$ cat src/rtl/pipe_stage_reg.sv
// Pipeline stage register carrying a payload and a control bundle under valid/ready flow control.
// Supports an optional two-entry skid buffer, a synchronous flush, and saturating flush/stall counters.
module pipe_stage_reg #(
  parameter int unsigned DATA_W     = 64,
  parameter int unsigned CTRL_W     = 10,
  parameter int unsigned SKID       = 1,
  parameter int unsigned CLEAR_DATA = 0,
  parameter int unsigned CNT_W      = 16
) (
  input  logic              clk,
  input  logic              reset_n,
  input  logic              in_valid,
  output logic              in_ready,
  input  logic [DATA_W-1:0] in_data,
  input  logic [CTRL_W-1:0] in_ctrl,
  input  logic              flush,
  output logic              out_valid,
  input  logic              out_ready,
  output logic [DATA_W-1:0] out_data,
  output logic [CTRL_W-1:0] out_ctrl,
  output logic [CNT_W-1:0]  flush_cnt,
  output logic [CNT_W-1:0]  stall_cnt
);

  localparam bit             USE_SKID = (SKID != 32'd0);
  localparam bit             CLR_DATA = (CLEAR_DATA != 32'd0);
  localparam logic [CNT_W-1:0] CNT_ONE = {{(CNT_W-1){1'b0}}, 1'b1};
  localparam logic [CNT_W-1:0] CNT_MAX = {CNT_W{1'b1}};

  typedef enum logic [1:0] {
    OCC_EMPTY = 2'd0,
    OCC_ONE   = 2'd1,
    OCC_FULL  = 2'd2
  } occ_e;

  logic              m_v_q, m_v_d, s_v_q, s_v_d;
  logic [DATA_W-1:0] m_d_q, m_d_d, s_d_q, s_d_d;
  logic [CTRL_W-1:0] m_c_q, m_c_d, s_c_q, s_c_d;
  logic              in_ready_q, in_ready_d;
  logic [CNT_W-1:0]  flush_cnt_q, flush_cnt_d, stall_cnt_q, stall_cnt_d;
  logic              accept_s, pop_s, in_ready_s, discard_s;
  occ_e              occ_s;

  assign in_ready_s = USE_SKID ? in_ready_q : (~m_v_q | out_ready);
  assign accept_s   = in_valid & in_ready_s;
  assign pop_s      = m_v_q & out_ready;
  // A head that pops during a flush still leaves normally, so it is not a discard.
  assign discard_s  = (m_v_q & ~pop_s) | s_v_q | accept_s;

  // Occupancy decode from the valid bits.
  always_comb begin
    if (s_v_q) begin
      occ_s = OCC_FULL;
    end else if (m_v_q) begin
      occ_s = OCC_ONE;
    end else begin
      occ_s = OCC_EMPTY;
    end
  end

  // Storage next-state: control is zeroed whenever its valid bit clears.
  always_comb begin
    m_v_d = m_v_q;
    m_d_d = m_d_q;
    m_c_d = m_c_q;
    s_v_d = s_v_q;
    s_d_d = s_d_q;
    s_c_d = s_c_q;
    if (flush) begin
      m_v_d = 1'b0;
      s_v_d = 1'b0;
      m_c_d = '0;
      s_c_d = '0;
      if (CLR_DATA) begin
        m_d_d = '0;
        s_d_d = '0;
      end else begin
        m_d_d = m_d_q;
        s_d_d = s_d_q;
      end
    end else if (USE_SKID) begin
      case (occ_s)
        OCC_EMPTY: begin
          if (accept_s) begin
            m_v_d = 1'b1;
            m_d_d = in_data;
            m_c_d = in_ctrl;
          end else begin
            m_v_d = 1'b0;
          end
        end
        OCC_ONE: begin
          if (accept_s && pop_s) begin
            m_d_d = in_data;
            m_c_d = in_ctrl;
          end else if (accept_s) begin
            s_v_d = 1'b1;
            s_d_d = in_data;
            s_c_d = in_ctrl;
          end else if (pop_s) begin
            m_v_d = 1'b0;
            m_c_d = '0;
          end else begin
            m_v_d = 1'b1;
          end
        end
        OCC_FULL: begin
          if (pop_s) begin
            m_d_d = s_d_q;
            m_c_d = s_c_q;
            s_v_d = 1'b0;
            s_c_d = '0;
          end else begin
            s_v_d = 1'b1;
          end
        end
        default: begin
          m_v_d = 1'b0;
          s_v_d = 1'b0;
          m_c_d = '0;
          s_c_d = '0;
        end
      endcase
    end else begin
      if (accept_s) begin
        m_v_d = 1'b1;
        m_d_d = in_data;
        m_c_d = in_ctrl;
      end else if (pop_s) begin
        m_v_d = 1'b0;
        m_c_d = '0;
      end else begin
        m_v_d = m_v_q;
      end
    end
  end

  // Registered in_ready and saturating profiling counters.
  always_comb begin
    in_ready_d  = ~s_v_d;
    flush_cnt_d = flush_cnt_q;
    stall_cnt_d = stall_cnt_q;
    if (flush && discard_s && (flush_cnt_q != CNT_MAX)) begin
      flush_cnt_d = flush_cnt_q + CNT_ONE;
    end else begin
      flush_cnt_d = flush_cnt_q;
    end
    if (m_v_q && !out_ready && (stall_cnt_q != CNT_MAX)) begin
      stall_cnt_d = stall_cnt_q + CNT_ONE;
    end else begin
      stall_cnt_d = stall_cnt_q;
    end
  end

  // State registers with asynchronous active-low reset.
  always_ff @(posedge clk or negedge reset_n) begin
    if (!reset_n) begin
      m_v_q       <= 1'b0;
      m_d_q       <= '0;
      m_c_q       <= '0;
      s_v_q       <= 1'b0;
      s_d_q       <= '0;
      s_c_q       <= '0;
      in_ready_q  <= 1'b1;
      flush_cnt_q <= '0;
      stall_cnt_q <= '0;
    end else begin
      m_v_q       <= m_v_d;
      m_d_q       <= m_d_d;
      m_c_q       <= m_c_d;
      s_v_q       <= s_v_d;
      s_d_q       <= s_d_d;
      s_c_q       <= s_c_d;
      in_ready_q  <= in_ready_d;
      flush_cnt_q <= flush_cnt_d;
      stall_cnt_q <= stall_cnt_d;
    end
  end

  assign in_ready  = in_ready_s;
  assign out_valid = m_v_q;
  assign out_data  = m_d_q;
  assign out_ctrl  = m_c_q;
  assign flush_cnt = flush_cnt_q;
  assign stall_cnt = stall_cnt_q;

endmodule

$ cat config.mk
export PLATFORM = asap7
export DESIGN_NAME = pipe_stage_reg
export DESIGN_NICKNAME = d
export VERILOG_FILES = /design/src/rtl/pipe_stage_reg.sv
export SDC_FILE = /design/constraint.sdc
export NUM_CORES = 1
export LEC_CHECK = 0
export BUFFER_PORTS_ARGS = -buffer_cell BUFx4_ASAP7_75t_R
export CORE_MARGIN = 1
export CORE_UTILIZATION = 34
export CORNER = WC
export DETAILED_ROUTE_END_ITERATION = 10
export HOLD_SLACK_MARGIN = 10.0
export PLACE_DENSITY_LB_ADDON = 0.25
export SLEW_MARGIN = 30
export SYNTH_ARGS = -nofsm -noshare
export SYNTH_HDL_FRONTEND = slang
export SYNTH_SLANG_ARGS = --single-unit
$ cat constraint.sdc
# times in ps, capacitances in fF
create_clock -name clk -period 1214 [get_ports clk]
set_input_delay 60.7 -clock clk [delete_from_list [all_inputs] [get_ports clk]]
set_output_delay 60.7 -clock clk [all_outputs]
set_load 2 [all_outputs]
Yosys cells after proc, flatten, opt, wreduce, memory -nomap -nowiden

Cells that the tools add are included.

Flip-flop bits (word level): 183
Word-level logic and storage cells: 75
Input bits: 79
Output and inout port bits: 108

Add/sub/neg operators: 2
Multiplexer cells: 26
Bitwise gates (word level): 9
Equality and inequality tests: 16
Reduce and logical (&&, ||, !) cells: 13

Operators with widths:

| operator                                                        | count |
|---|---|
| 64-bit 2-to-1 mux                                               | 3 |
| 64-bit case mux with 3 select lines                             | 1 |
| 10-bit 2-to-1 mux                                               | 8 |
| 10-bit case mux with 3 select lines                             | 2 |
| 16-bit by 1-bit adder with 16-bit output, second input constant | 2 |
| 16-bit != test, second input constant                           | 2 |
| 3-bit != test, second input constant                            | 5 |
| 4-bit AND reduction                                             | 3 |
| 2-bit != test, second input constant                            | 5 |
| 1-bit 2-to-1 mux                                                | 9 |
| 4-bit != test, second input constant                            | 2 |
| 1-bit case mux with 3 select lines                              | 2 |
| 1-bit logical AND                                               | 5 |
| 5-bit AND reduction                                             | 1 |
| 1-bit inverter                                                  | 4 |
| 1-bit bitwise AND                                               | 3 |
| 3-bit AND reduction                                             | 1 |
| 3-bit nonzero test                                              | 1 |
| 2-bit by 1-bit == test with 1-bit output, second input constant | 1 |
| 2-bit == test, second input constant                            | 1 |
| 2-bit zero test                                                 | 1 |
| 2-bit 2-to-1 mux                                                | 1 |
| 1-bit bitwise OR                                                | 2 |
| 1-bit zero test                                                 | 1 |

Depth between registers and ports, before layout

Gate-level depths: netlist of the first run.

Word-level depth: 7
Mapped depth: 7
Gate-level depth less buffers: 5

Least setup slack after synthesis of the first run

Ideal clock, no wire load.

Kind: register to register
Start: register stall_cnt_q[3] (netlist: stall_cnt[3])
End: register stall_cnt_q[13] (netlist: stall_cnt[13])
Setup slack: 701.3 ps
Stages on the path, launching flop included: 6
Period minus slack after synthesis: 512.7 ps
Data required time: 1,179.7 ps
Setup time: 34.3 ps
Arrival: 478.3 ps
Path buffers: 0
Cell sequence: DFFASRHQNx1 > OR4x1 > OR5x1 > OR5x1 > OR4x1 > XNOR2x2

Word-level cells in the longest chain between the ends: 2
Elaborated cells on any way between the ends: 3
Classes of those cells: add/sub: 1; eq/ne: 1; reduce/logical: 1

RTL lines:

| what                                                                             | line | source |
|---|---|---|
| from (decl)                                                                      | 40   | `logic [CNT_W-1:0] flush_cnt_q, flush_cnt_d, stall_cnt_q, stall_cnt_d;` |
| from (signal assigned)                                                           | 176  | `stall_cnt_q <= stall_cnt_d;` |
| branches (longest 2 deep; another with 16-bit by 1-bit adder with 16-bit output) | n/a  |  |

Parallel ways; which one is timed is not known.
A chain may end at the register's enable or synchronous reset.

Worst setup path after layout of the first run

Start: register m_v_q (netlist: out_valid)
End: register s_d_q[48]

Word-level cells in the longest chain between the ends: 4
Elaborated cells on any way between the ends: 7
Classes of those cells: eq/ne: 1; mux: 2; bitwise: 2; reduce/logical: 2

RTL lines:

| what                                                                       | line   | source |
|---|---|---|
| from (decl)                                                                | 36     | `logic m_v_q, m_v_d, s_v_q, s_v_d;` |
| from (signal assigned)                                                     | 168    | `m_v_q <= m_v_d;` |
| 1-bit 2-to-1 mux or 1-bit bitwise AND (tied branches)                      | 54, 46 |  |
| 2-bit 2-to-1 mux or 1-bit logical AND (tied branches)                      | 52, 93 |  |
| 2-bit by 1-bit == test with 1-bit output or 1-bit inverter (tied branches) | n/a    |  |
| 4-bit AND reduction (no source line) (*)                                   | n/a    |  |
| to (signal assigned)                                                       | 162    | `s_d_q <= '0;` |
| to (signal assigned)                                                       | 172    | `s_d_q <= s_d_d;` |
| to (decl)                                                                  | 37     | `logic [DATA_W-1:0] m_d_q, m_d_d, s_d_q, s_d_d;` |

Every way passes the cells marked *; elsewhere a longest branch is shown, timed or not.

==> results of run 1 <==
[metal layers]
metal | part of all wire | global-route usage | vias up
M2 | 0.39 | 0.181 | 5433
M5 | 0.027 | 0.0186 | 0
M1 | - | - | 3636
M3 | 0.48 | 0.151 | 550
M6 | 0 | 0 | 0
M4 | 0.098 | 0.0299 | 102
M7 | 0 | 0 | -
[per-stage QoR]
step | area (µm²) | hold WS [ps] | util | total power [mW] | instances
6_report | 179 | 18.8 | 0.482 | 0.481 | 1519
3_5_place_dp | 157 | 82.6 | 0.423 | 0.362 | 1307
5_1_grt | 179 | 10.6 | 0.482 | 0.499 | 1519
3_3_place_gp | 156 | 82.0 | 0.420 | 0.360 | 1300
4_1_cts | 176 | 11.8 | 0.473 | 0.483 | 1504
2_1_floorplan | 136 | 17.9 | - | 0.304 | 1021
[worst max path at each step]
stage,depth (start not counted),startpoint,slack (ps),to
floorplan,5,stall_cnt[3],701,stall_cnt[13]
CTS,7,out_valid,597,s_d_q[48]
global placement,6,s_v_q,545,out_data[28]
global route,7,s_v_q,583,out_data[6]
finish,8,out_valid,606,s_d_q[48]
detailed placement,6,out_valid,604,s_d_q[48]
[kinds of logic after synthesis]
kind of cell / share of synthesized area
compound gates: 0.209
xor+xnor: 0.0289
buf+inv: 0.0753
flops: 0.541
other cells: 0.000341
simple gates: 0.146
[cell usage in the layout (no fill, tap or decap), drive strengths merged]
cell type,netlist,final
AND2,5,5
AND3,5,5
AND4,4,4
AND5,2,2
AO21,69,69
AO221,1,1
AO32,10,10
AOI21,65,65
AOI211,1,1
BUF,57,398
CKINVDC,0,5
DFFASRHQN,183,183
INV,126,136
NAND2,73,73
NOR2,81,81
NOR3,2,2
OA21,7,7
OA211,65,65
OA22,10,10
OAI21,4,4
OAI22,10,10
OR2,4,4
OR3,13,13
OR4,11,11
OR5,7,7
TIEHI,1,183
XNOR2,23,23
[flip-flops by register name, indices dropped and copies added, names as in the netlist, 10 cells and up]
signal and count:
out_data 64, s_d_q 64, flush_cnt 16, stall_cnt 16, out_ctrl 10, s_c_q 10
[what timing repair did]
action                     4_1_cts  5_1_grt
setup endpoints to repair        0        0
hold buffers                   165        3
hold endpoints to repair       223       14
[power groups by stage]
| stage | Clock, mW | Sequential [mW] | Combinational (mW) |
|---|---|---|---|
| final | 0.113 | 0.212 | 0.156 |
| after detailed placement | 0 | 0.215 | 0.148 |
| after CTS | 0.115 | 0.212 | 0.155 |
| after global routing | 0.120 | 0.215 | 0.165 |
| after floorplan | 0 | 0.210 | 0.0943 |
| after global placement | 0 | 0.214 | 0.145 |
[worst max-delay path, delay by kind of cell, from the launching register on]
family | cells | cell delay, ps
AO/OA/AOI/OAI | 1 | 37
flip-flops | 1 | 125
buffers and inverters | 5 | 223
AND/OR/NAND/NOR | 2 | 170
[area by class of cell]
class,instances,share of cell area
clock buffers,17,0.0188
clock inverters,15,0.0153
inverters,126,0.0308
multi-input cells,472,0.275
flip-flops and latches,183,0.387
well taps,142,0.0231
tie cells,183,0.0447
repair buffers,381,0.205
==> results list, run 1 <==
- Run status: finished clean
- Net Sw Frac: 0.330
- Sequential standard cell area: just under 70 µm²
* Worst r2r src: out_valid
* Clk pin slew, worst setup/hold paths: between 20 and 30 ps
- Leakage power summed over all cells: about 1800 nW
- Final HPWL from detailed placement: approximately 2 mm
* Worst Path Required: 1311 ps
- At the placement stage, the worst setup path has a slack of roughly 600 ps.
- Io pins: 187
* Worst setup slack after layout: 606 ps
- For this run, the top clock speed supported by timing is 1650 MHz.
- Cell mode on critical path: BUFx12f
* Kind of end point of the critical path: register
* Clock root buffer: BUFx4
- Final Wtd Congestion: 0.537
- The most used flip-flop cell after synthesis is DFFASRHQNx1.
* Cell taking the most area after synthesis: DFFASRHQNx1
- Ranking of synthesized cells by instance count: DFFASRHQNx1 (183), INVx1 (126), NOR2x1 (81)
- Setup repair after global routing left no endpoint under its margin.
- Area share of the largest cell type after synthesis: 0.541
- Insertion delay to the later sink of the worst-skew pair: 131 ps
- The detailed router put a total of 1.14 mm of wire on M2.
- The multi-input combinational cells in the finished layout cover a total of 49.2 µm².
- Syn_area_per_cell: 0.153 µm²
- In this run, CTS created clock tree buffers numbering 17.
- The number of hold violations in the final report is 0.
* Horiz. Die Dim: 21.4 µm
* Final period utilization: 0.501
- Worst ir drop on vdd: 0.937 mV
- Number of global-route vias before repair: 9035
- The share of total power dissipated in sequential elements is 0.440.
- The initial utilization of the core area, before any placement, comes to 0.345.
- After global routing the overflow that remains totals 0.
- The worst setup path is of the reg -> reg kind.
* Slack of the worst reg-to-reg path: ~600 ps
- TritonCTS clock tree: built
- At the worst endpoint, the arrival time is roughly 700 ps.
- Slew margin rel.: 0.390
* Switching Power: 0.159 mW
- Layout Skew: 9.30 ps
- Delay of the slowest cell on the worst path: roughly 120 ps
- The initialized floorplan defines 71 standard-cell rows.
- Number of max-cap violations: 0
- Critical Path Start Type: register
- The first global-routing pass estimated between 4 and 5 mm of wire.
- Share of final-layout standard cells stronger than drive strength 1: 0.382
* Worst min-delay path class: in -> reg
- Post-synthesis register bit count: around 180
- The clock drives 183 sinks.
- After detailed routing, the average wire length per cell comes to 1.92 µm.
* Worst Hold Launch: in_ctrl[2]
- Sorting the synthesized cells by area gives the leading types as DFFASRHQNx1 (54%), AOI21x1 (5.9%), OA211x2 (5.9%).
- After detailed routing, the number of remaining DRC violations is 0.
- Setup violations remaining at the end of the flow were counted as 0.
- Maximum fanout encountered on the critical timing path: 21
- Reg2Reg Capture Point: s_d_q[48]
- Number of input and output port buffers inserted: 186
- Of the synthesized area, sequential elements account for 0.541.
* Count of cells along the worst register-to-register path: 8
- The slowest stage of the critical path is the DFFASRHQNx1 cell.
* Proportion of power drawn by combinational gates: 0.325
- The clock period could shrink to 608 ps.
- Number of distinct library cells after synthesis: 27
* Final setup TNS: 0 ps
- Vias/cell: about 6.4
- Ys Warns: 1
- Placeable core region: 372 µm²
* Die outline height: 21.4 µm
- Share of total power in the clock network: 0.235
- Internal power comes to 0.320 mW.
* Syn Inst Count: 839
* Maximum number of pins on one net before global-route repair: 91
- Fill cells in the final layout number 1900.
- Instance count along the most critical hold path: 5
* Max clock buf depth: 2
- Worst Hold Endpoint: out_ctrl[2]
* Wire length on M3: 1.41 mm
- Via count: 9721
- The final layout contains 1443 nets.
- The floorplan step defined a die boundary enclosing 459 µm².
* Number of detailed-routing iterations run before antenna repair: 4
* Synth async-reset ratio: 1.00
* Actual transition at the worst max-transition pin: just under 200 ps
- From synthesis to final layout, the design area changed by 39.6%.
- Once detail routing completed, the nets flagged for antenna violations numbered 0.
- After detailed routing, the total wire length is 2.91 mm.
* First-iteration detailed-routing DRC count: a little over 200
- The synthesized netlist occupies a cell area of 128 µm².
* Number of H-tree levels: 4
* Final-report max-slew violation count: 0
- Dividing total power by cell area gives a power density of 2690 nW/µm².
* Number of buffers inserted to repair setup after CTS: 0
- Across every metal layer, demand over resource in global routing totals 0.0776.
- Cell with the most instances after synthesis: DFFASRHQNx1
* M4 wire length: around 290 µm
- Series of cell instances along the critical path: INVx1 -> AND3x1 -> AND2x2 -> BUFx6f -> BUFx3 -> BUFx12f -> BUFx12f -> AO21x1
* Antenna diode count: 0
Power figures use the tool's default switching activity.
==> inputs of run 2 (changes only) <==
==> constraint.sdc (replaced) <==
# times in ps, capacitances in fF
create_clock -name clk -period 510 [get_ports clk]
set_input_delay 25.5 -clock clk [delete_from_list [all_inputs] [get_ports clk]]
set_output_delay 25.5 -clock clk [all_outputs]
set_load 2 [all_outputs]
==> results list, run 2 (same netlist as run 1, synthesis figures left out) <==
- Run status: finished clean
- Max Clk Rate: 2080 MHz (+26%)
- Number of gates on the worst path with buffers counted: 5 (-3)
- Layout Skew: 9.06 ps (-0.233 ps)
* Cell Pwr Density: 6440 nW/µm² (+140%)
- Final HPWL from detailed placement: 1.98 mm (+1.7%)
- The initial cell density of the core was 0.345 (unchanged).
- The min-delay analysis places its worst path in the category in -> reg.
- The worst-skew pair later-pin latency is 128 ps (-3 ps).
* Critical Path Slowest Stage Cell: DFFASRHQNx1
- The overall fraction of global-route tracks in use is 0.0797 (+0.00210).
- The number of pins with negative max-slew slack in the final report came to 0 (unchanged).
- The setup total negative slack came to 0 ps (unchanged).
- Placeable core region: 372 µm² (unchanged)
* Count of cells along the worst register-to-register path: 5 (-3)
* Maximum fanout encountered on the critical timing path: 4 (-81%)
* Post-route M2 wirelength: 1.17 mm (+2.6%)
- The maximum VDD drop is 2.29 mV (+140%).
- Horiz. Die Dim: 21.4 µm (unchanged)
- The placer's final routability congestion estimate came to 0.541 (+0.73%).
- Clock sinks: 183 (unchanged)
- The full die area came to 459 µm² (unchanged).
* Delay of the slowest cell on the worst path: 101 ps (-24 ps)
- DRC errors left: 0 (unchanged)
- The static leakage came to 1820 nW (+2.3%).
* Most frequent cells in the layout: BUFx2 (277), BUFx4 (186), DFFASRHQNx1 (183), TIEHIx1 (183), INVx1 (126)
- Number of input and output port buffers inserted: 186 (unchanged)
- Clock root buffer: BUFx4
- Critical Path Start Type: register
* CP bufs+invs: 0 (-5)
* CP Data Arrival Time: 576 ps (-128 ps)
* Unrepaired setup endpoints after global routing: no
- The number of cells on the worst hold path was 5 (unchanged).
* M4 wire length: 244 µm (-15%)
- The number of cell rows was 71 (unchanged).
- The post-layout minimum cycle time was 481 ps (-127 ps).
- Total setup violations reported at the end of the flow: 0 (unchanged)
- The worst-case hold slack was 19.5 ps (+0.757 ps).
- Final period utilization: 0.944 (+0.443)
- Layout overhead on the synthesized area: 43.4%
- Die outline height: 21.4 µm (unchanged)
* Wire length on M3: 1.42 mm (+1.1%)
- The number of antenna diodes came to 0 (unchanged).
- Actual transition at the worst max-transition pin: 180 ps (-15.4 ps)
- Walking the worst path, the cells encountered are OR4x1 -> OR5x1 -> OR5x1 -> OR4x1 -> XNOR2x2.
- Share of final-layout standard cells stronger than drive strength 1: 0.423 (+0.0411)
- Number of H-tree levels: 4 (unchanged)
- The overall routed net length is 2.94 mm (+1.0%).
* Vias/cell: 6.17 (-3.6%)
- Io pins: 187 (unchanged)
- The critical path in this run is classified as reg -> reg.
- Maximum number of pins on one net before global-route repair: 65 (-29%)
* Post-DR wirelength/cell: 1.82 µm (-5.1%)
* Cell family contributing the most delay on the critical path: simple AND/OR/NAND/NOR gates
- Worst Path Required: 605 ps (-706 ps)
- The setup fix buffers added after clock tree synthesis came to 0 (unchanged).
- Number of buffers created by CTS: 17 (unchanged)
- The net count of the finished layout came to 1541 (+6.8%).
* Leading cell type in the layout, fill and taps excluded: BUFx2
- TritonCTS built the clock tree.
- The number of hold violations in the final report came to 0 (unchanged).
- Via count: 9973 (+2.6%)
- The final global-route overflow total came to 0 (unchanged).
* Kind of end point of the critical path: register
* Clk pin slew, worst setup/hold paths: 28 ps (about the same)
- The global-route wire length before repair is 4.79 mm (+4.2%).
* Antenna-violating nets left: 0 (unchanged)
* Number of max-cap violations: 0 (unchanged)
* Max clock buf depth: 2 (unchanged)
* Slew margin rel.: 0.438 (+0.0480)
- The iteration-0 DRC count of the detailed router is 208 (+0.97%).
* Number of detailed-routing iterations run before antenna repair: 4 (unchanged)
- Number of global-route vias before repair: 9684 (+7.2%)
## run 2: cell types whose count changed in the layout (fill, tap and decap cells not counted), sizes merged
cell / delta
INV: -2
CKINVDC: -2
BUF: +102
## run 2: tightest hold or removal path, stage by stage
cell	delay, ps
BUFx2	23
BUFx4	37
BUFx2	30
AO21x1	30
BUFx2	27
## run 2: cell type report
| class | instances | area [µm²] |
|---|---|---|
| flip-flops and latches | 183 | 69.4 |
| inverters | 126 | 5.51 |
| multi-input cells | 472 | 49.2 |
| clock inverters | 11 | 1.71 |
| fillers | 1918 | 188 |
| tie cells | 183 | 8.00 |
| well taps | 142 | 4.14 |
| clock buffers | 21 | 3.89 |
| repair buffers | 479 | 42.1 |
## run 2: metrics by stage
stage	area, µm²	worst slack (ps)	cells	total power, mW	util
2_1_floorplan	136	0.0306	1021	0.722	-
3_3_place_gp	159	35.9	1331	0.864	0.428
3_5_place_dp	160	33.1	1333	0.869	0.429
4_1_cts	183	28.7	1609	1.19	0.492
5_1_grt	184	11.9	1617	1.23	0.495
6_report	184	28.8	1617	1.18	0.495
## run 2: layer usage
| layer | vias up | global-route usage | share of wire |
|---|---|---|---|
| M1 | 3833 | - | - |
| M6 | 0 | 0 | 0 |
| M7 | - | 0 | 0 |
| M5 | 2 | 0.0230 | 0.035 |
| M4 | 107 | 0.0244 | 0.083 |
| M2 | 5545 | 0.184 | 0.40 |
| M3 | 486 | 0.159 | 0.48 |
## run 2: path summary, 6_finish.rpt
| kind | slack (ps) | startpoint | to |
|---|---|---|---|
| max | 29 | stall_cnt[0] | stall_cnt[13] |
| min | 20 | in_data[11] | s_d_q[11] |
| max reg2reg | 29 | stall_cnt[0] | stall_cnt[13] |
| min reg2reg | 82 | out_data[36] | out_data[36] |
| max in group asynchronous | 328 | reset_n | in_ready |
| min in group asynchronous | 35 | reset_n | out_data[58] |
## run 2: power by group
part           total (mW)  switching, mW  internal (mW)
Clock               0.263          0.130          0.133
Sequential          0.495         0.0663          0.428
Combinational       0.426          0.179          0.245
Total                1.18          0.375          0.807
## run 2: timing repair
action,CTS,global route
hold buffers,244,6
hold endpoints to repair,287,7
endpoints found under the setup margin,0,0
==> inputs of run 3 (changes only) <==
--- a/config.mk
+++ b/config.mk
@@ -9,6 +9,7 @@
 export CORE_MARGIN = 1
 export CORE_UTILIZATION = 34
 export CORNER = WC
+export CTS_BUF_LIST = BUFx4_ASAP7_75t_R
 export DETAILED_ROUTE_END_ITERATION = 10
 export HOLD_SLACK_MARGIN = 10.0
 export PLACE_DENSITY_LB_ADDON = 0.25
==> results list, run 3 (same netlist as run 1, synthesis figures left out) <==
- Worst min-delay path class: in -> reg
* Kind of end point of the critical path: register
- The number of global-route vias before repair came to 9675 (-0.093%).
* Leading cell type in the layout, fill and taps excluded: BUFx2
- Leakage power summed over all cells: 1770 nW (-3.0%)
- The worst setup path is launched from a register.
- Insertion delay to the later sink of the worst-skew pair: 118 ps (-10 ps)
- The number of nets with antenna violations after routing came to 0 (unchanged).
- TritonCTS clock tree: built
- The number of cell rows came to 71 (unchanged).
- Maximum fanout encountered on the critical timing path: 4 (unchanged)
- The setup total negative slack is 0 ps (unchanged).
- Antenna diode count: 0 (unchanged)
- The maximum achievable frequency came to 2070 MHz (-0.30%).
- Number of max-cap violations: 0 (unchanged)
- Final period utilization: 0.946 (+0.00284)
* CP Data Arrival Time: 571 ps (-5 ps)
- The TritonCTS buffer count came to 17 (unchanged).
- The total DRC errors in the routed layout came to 0 (unchanged).
- Worst slack on hold paths: 19.7 ps (+0.143 ps)
- The overall fraction of global-route tracks in use came to 0.0796 (-0.000118).
- Number of detailed-routing iterations run before antenna repair: 4 (unchanged)
- CP bufs+invs: 0 (unchanged)
* Slew margin rel.: 0.437 (about the same)
- Fin crit period: 483 ps (+1.45 ps)
- Wire length of the first global-routing pass: 4.78 mm (-0.15%)
* Number of input and output port buffers inserted: 186 (unchanged)
- The I/O pin count came to 187 (unchanged).
- Final Wtd Congestion: 0.541 (unchanged)
* Layout overhead on the synthesized area: 41.5%
- The number of pins with negative max-slew slack in the final report is 0 (unchanged).
* Actual transition at the worst max-transition pin: 180 ps (+0.131 ps)
- Final routed wirelength across all metal layers: 2.92 mm (-0.75%)
- The run finished with clean final reports.
* Final Hold Vio Count: 0 (unchanged)
- The initial cell density of the core is 0.345 (unchanged).
- The maximum VDD drop came to 1.80 mV (-21%).
- The power density relative to cell area came to 6080 nW/µm² (-5.6%).
* Cell family contributing the most delay on the critical path: simple AND/OR/NAND/NOR gates
* Number of buffers inserted to repair setup after CTS: 0 (unchanged)
- Critical path start-end classification: reg -> reg
- Number of H-tree levels: 4 (unchanged)
* Max clock buf depth: 2 (unchanged)
- Clock root buffer: BUFx4
- The share of final-layout standard cells stronger than drive strength 1 came to 0.420 (-0.00275).
- Cell area after placement: 160 µm² (unchanged)
- The CTS sink count was 183 (unchanged).
- The net count of the finished layout is 1534 (-0.45%).
- The post-DP HPWL is 1.98 mm (unchanged).
* Most frequent cells in the layout: BUFx2 (268), BUFx4 (204), DFFASRHQNx1 (183), TIEHIx1 (183), INVx1 (126)
- Via count: 9927 (-0.46%)
* Maximum number of pins on one net before global-route repair: 65 (unchanged)
- The slowest stage of the critical path is the DFFASRHQNx1 cell.
- Vias/cell: 6.17 (about the same)
* Horiz. Die Dim: 21.4 µm (unchanged)
* Layout Skew: 10.2 ps (+1.09 ps)
- Delay of the slowest cell on the worst path: 106 ps (+5 ps)
- The clock input transition at the sequential cells of the worst setup and hold paths came to 46 ps (+17 ps).
- Unrepaired setup endpoints after global routing: no
- The final global-route overflow total was 0 (unchanged).
- The average wire length per cell after detail routing was 1.81 µm (-0.32%).
- The count of endpoints failing setup in the final report was 0 (unchanged).
- Design Area, Final: 182 µm² (-1.3%)
- The iteration-0 DRC count of the detailed router was 210 (+0.96%).
- Walking the worst path, the cells encountered are OR4x1 -> OR5x1 -> OR5x1 -> OR4x1 -> XNOR2x2.
- Worst Path Required: 598 ps (-7 ps)
- Die outline height: 21.4 µm (unchanged)
- The full die area came to 459 µm² (unchanged).
- Placeable core region: 372 µm² (unchanged)
-- run 3: routing by layer --
layer	wire (µm)	vias up	GRT usage
M1	-	3819	-
M2	1150	5503	0.184
M3	1420	497	0.159
M4	245	106	0.0248
M5	102	2	0.0222
M6	0	0	0
M7	0	-	0
-- run 3: path summary, 6_finish.rpt --
kind,from,to,slack [ps],cells after the start
max,stall_cnt[0],stall_cnt[13],27,5
min,in_ctrl[9],out_ctrl[9],20,6
max reg2reg,stall_cnt[0],stall_cnt[13],27,5
min reg2reg,out_data[36],out_data[36],82,1
max in group asynchronous,reset_n,in_ready,330,7
min in group asynchronous,reset_n,out_data[58],39,6
-- run 3: final cells by class --
class | instances | area (µm²)
inverter | 126 | 5.51
tie | 183 | 8.00
clock buffer | 19 | 1.94
timing repair buffer | 472 | 41.6
clock inverter | 13 | 1.82
tap | 142 | 4.14
sequential | 183 | 69.4
fill | 1943 | 190
multi-input combinational | 472 | 49.2
-- run 3: through the flow --
| stage | instances | setup WS (ps) | util | total power, mW |
|---|---|---|---|---|
| detailed placement | 1333 | 33.1 | 0.429 | 0.869 |
| global placement | 1331 | 35.9 | 0.428 | 0.864 |
| CTS | 1601 | 27.2 | 0.486 | 1.11 |
| finish | 1610 | 27.4 | 0.489 | 1.10 |
| global route | 1610 | 11.1 | 0.489 | 1.15 |
| floorplan | 1021 | 0.0306 | - | 0.722 |
-- run 3: report_power, final --
group | switching [mW] | internal (mW)
sequential | 0.0662 | 0.426
combinational | 0.179 | 0.245
clock | 0.122 | 0.0638
-- run 3: worst min-delay path, delay by kind of cell --
kind / cells / cell delay (ps)
buffers and inverters: 4 / 103
AO/OA/AOI/OAI: 2 / 38
-- run 3: repair_timing --
action	in CTS	in global routing
hold endpoints to repair	277	7
hold buffers	236	7
setup endpoints to repair	0	0
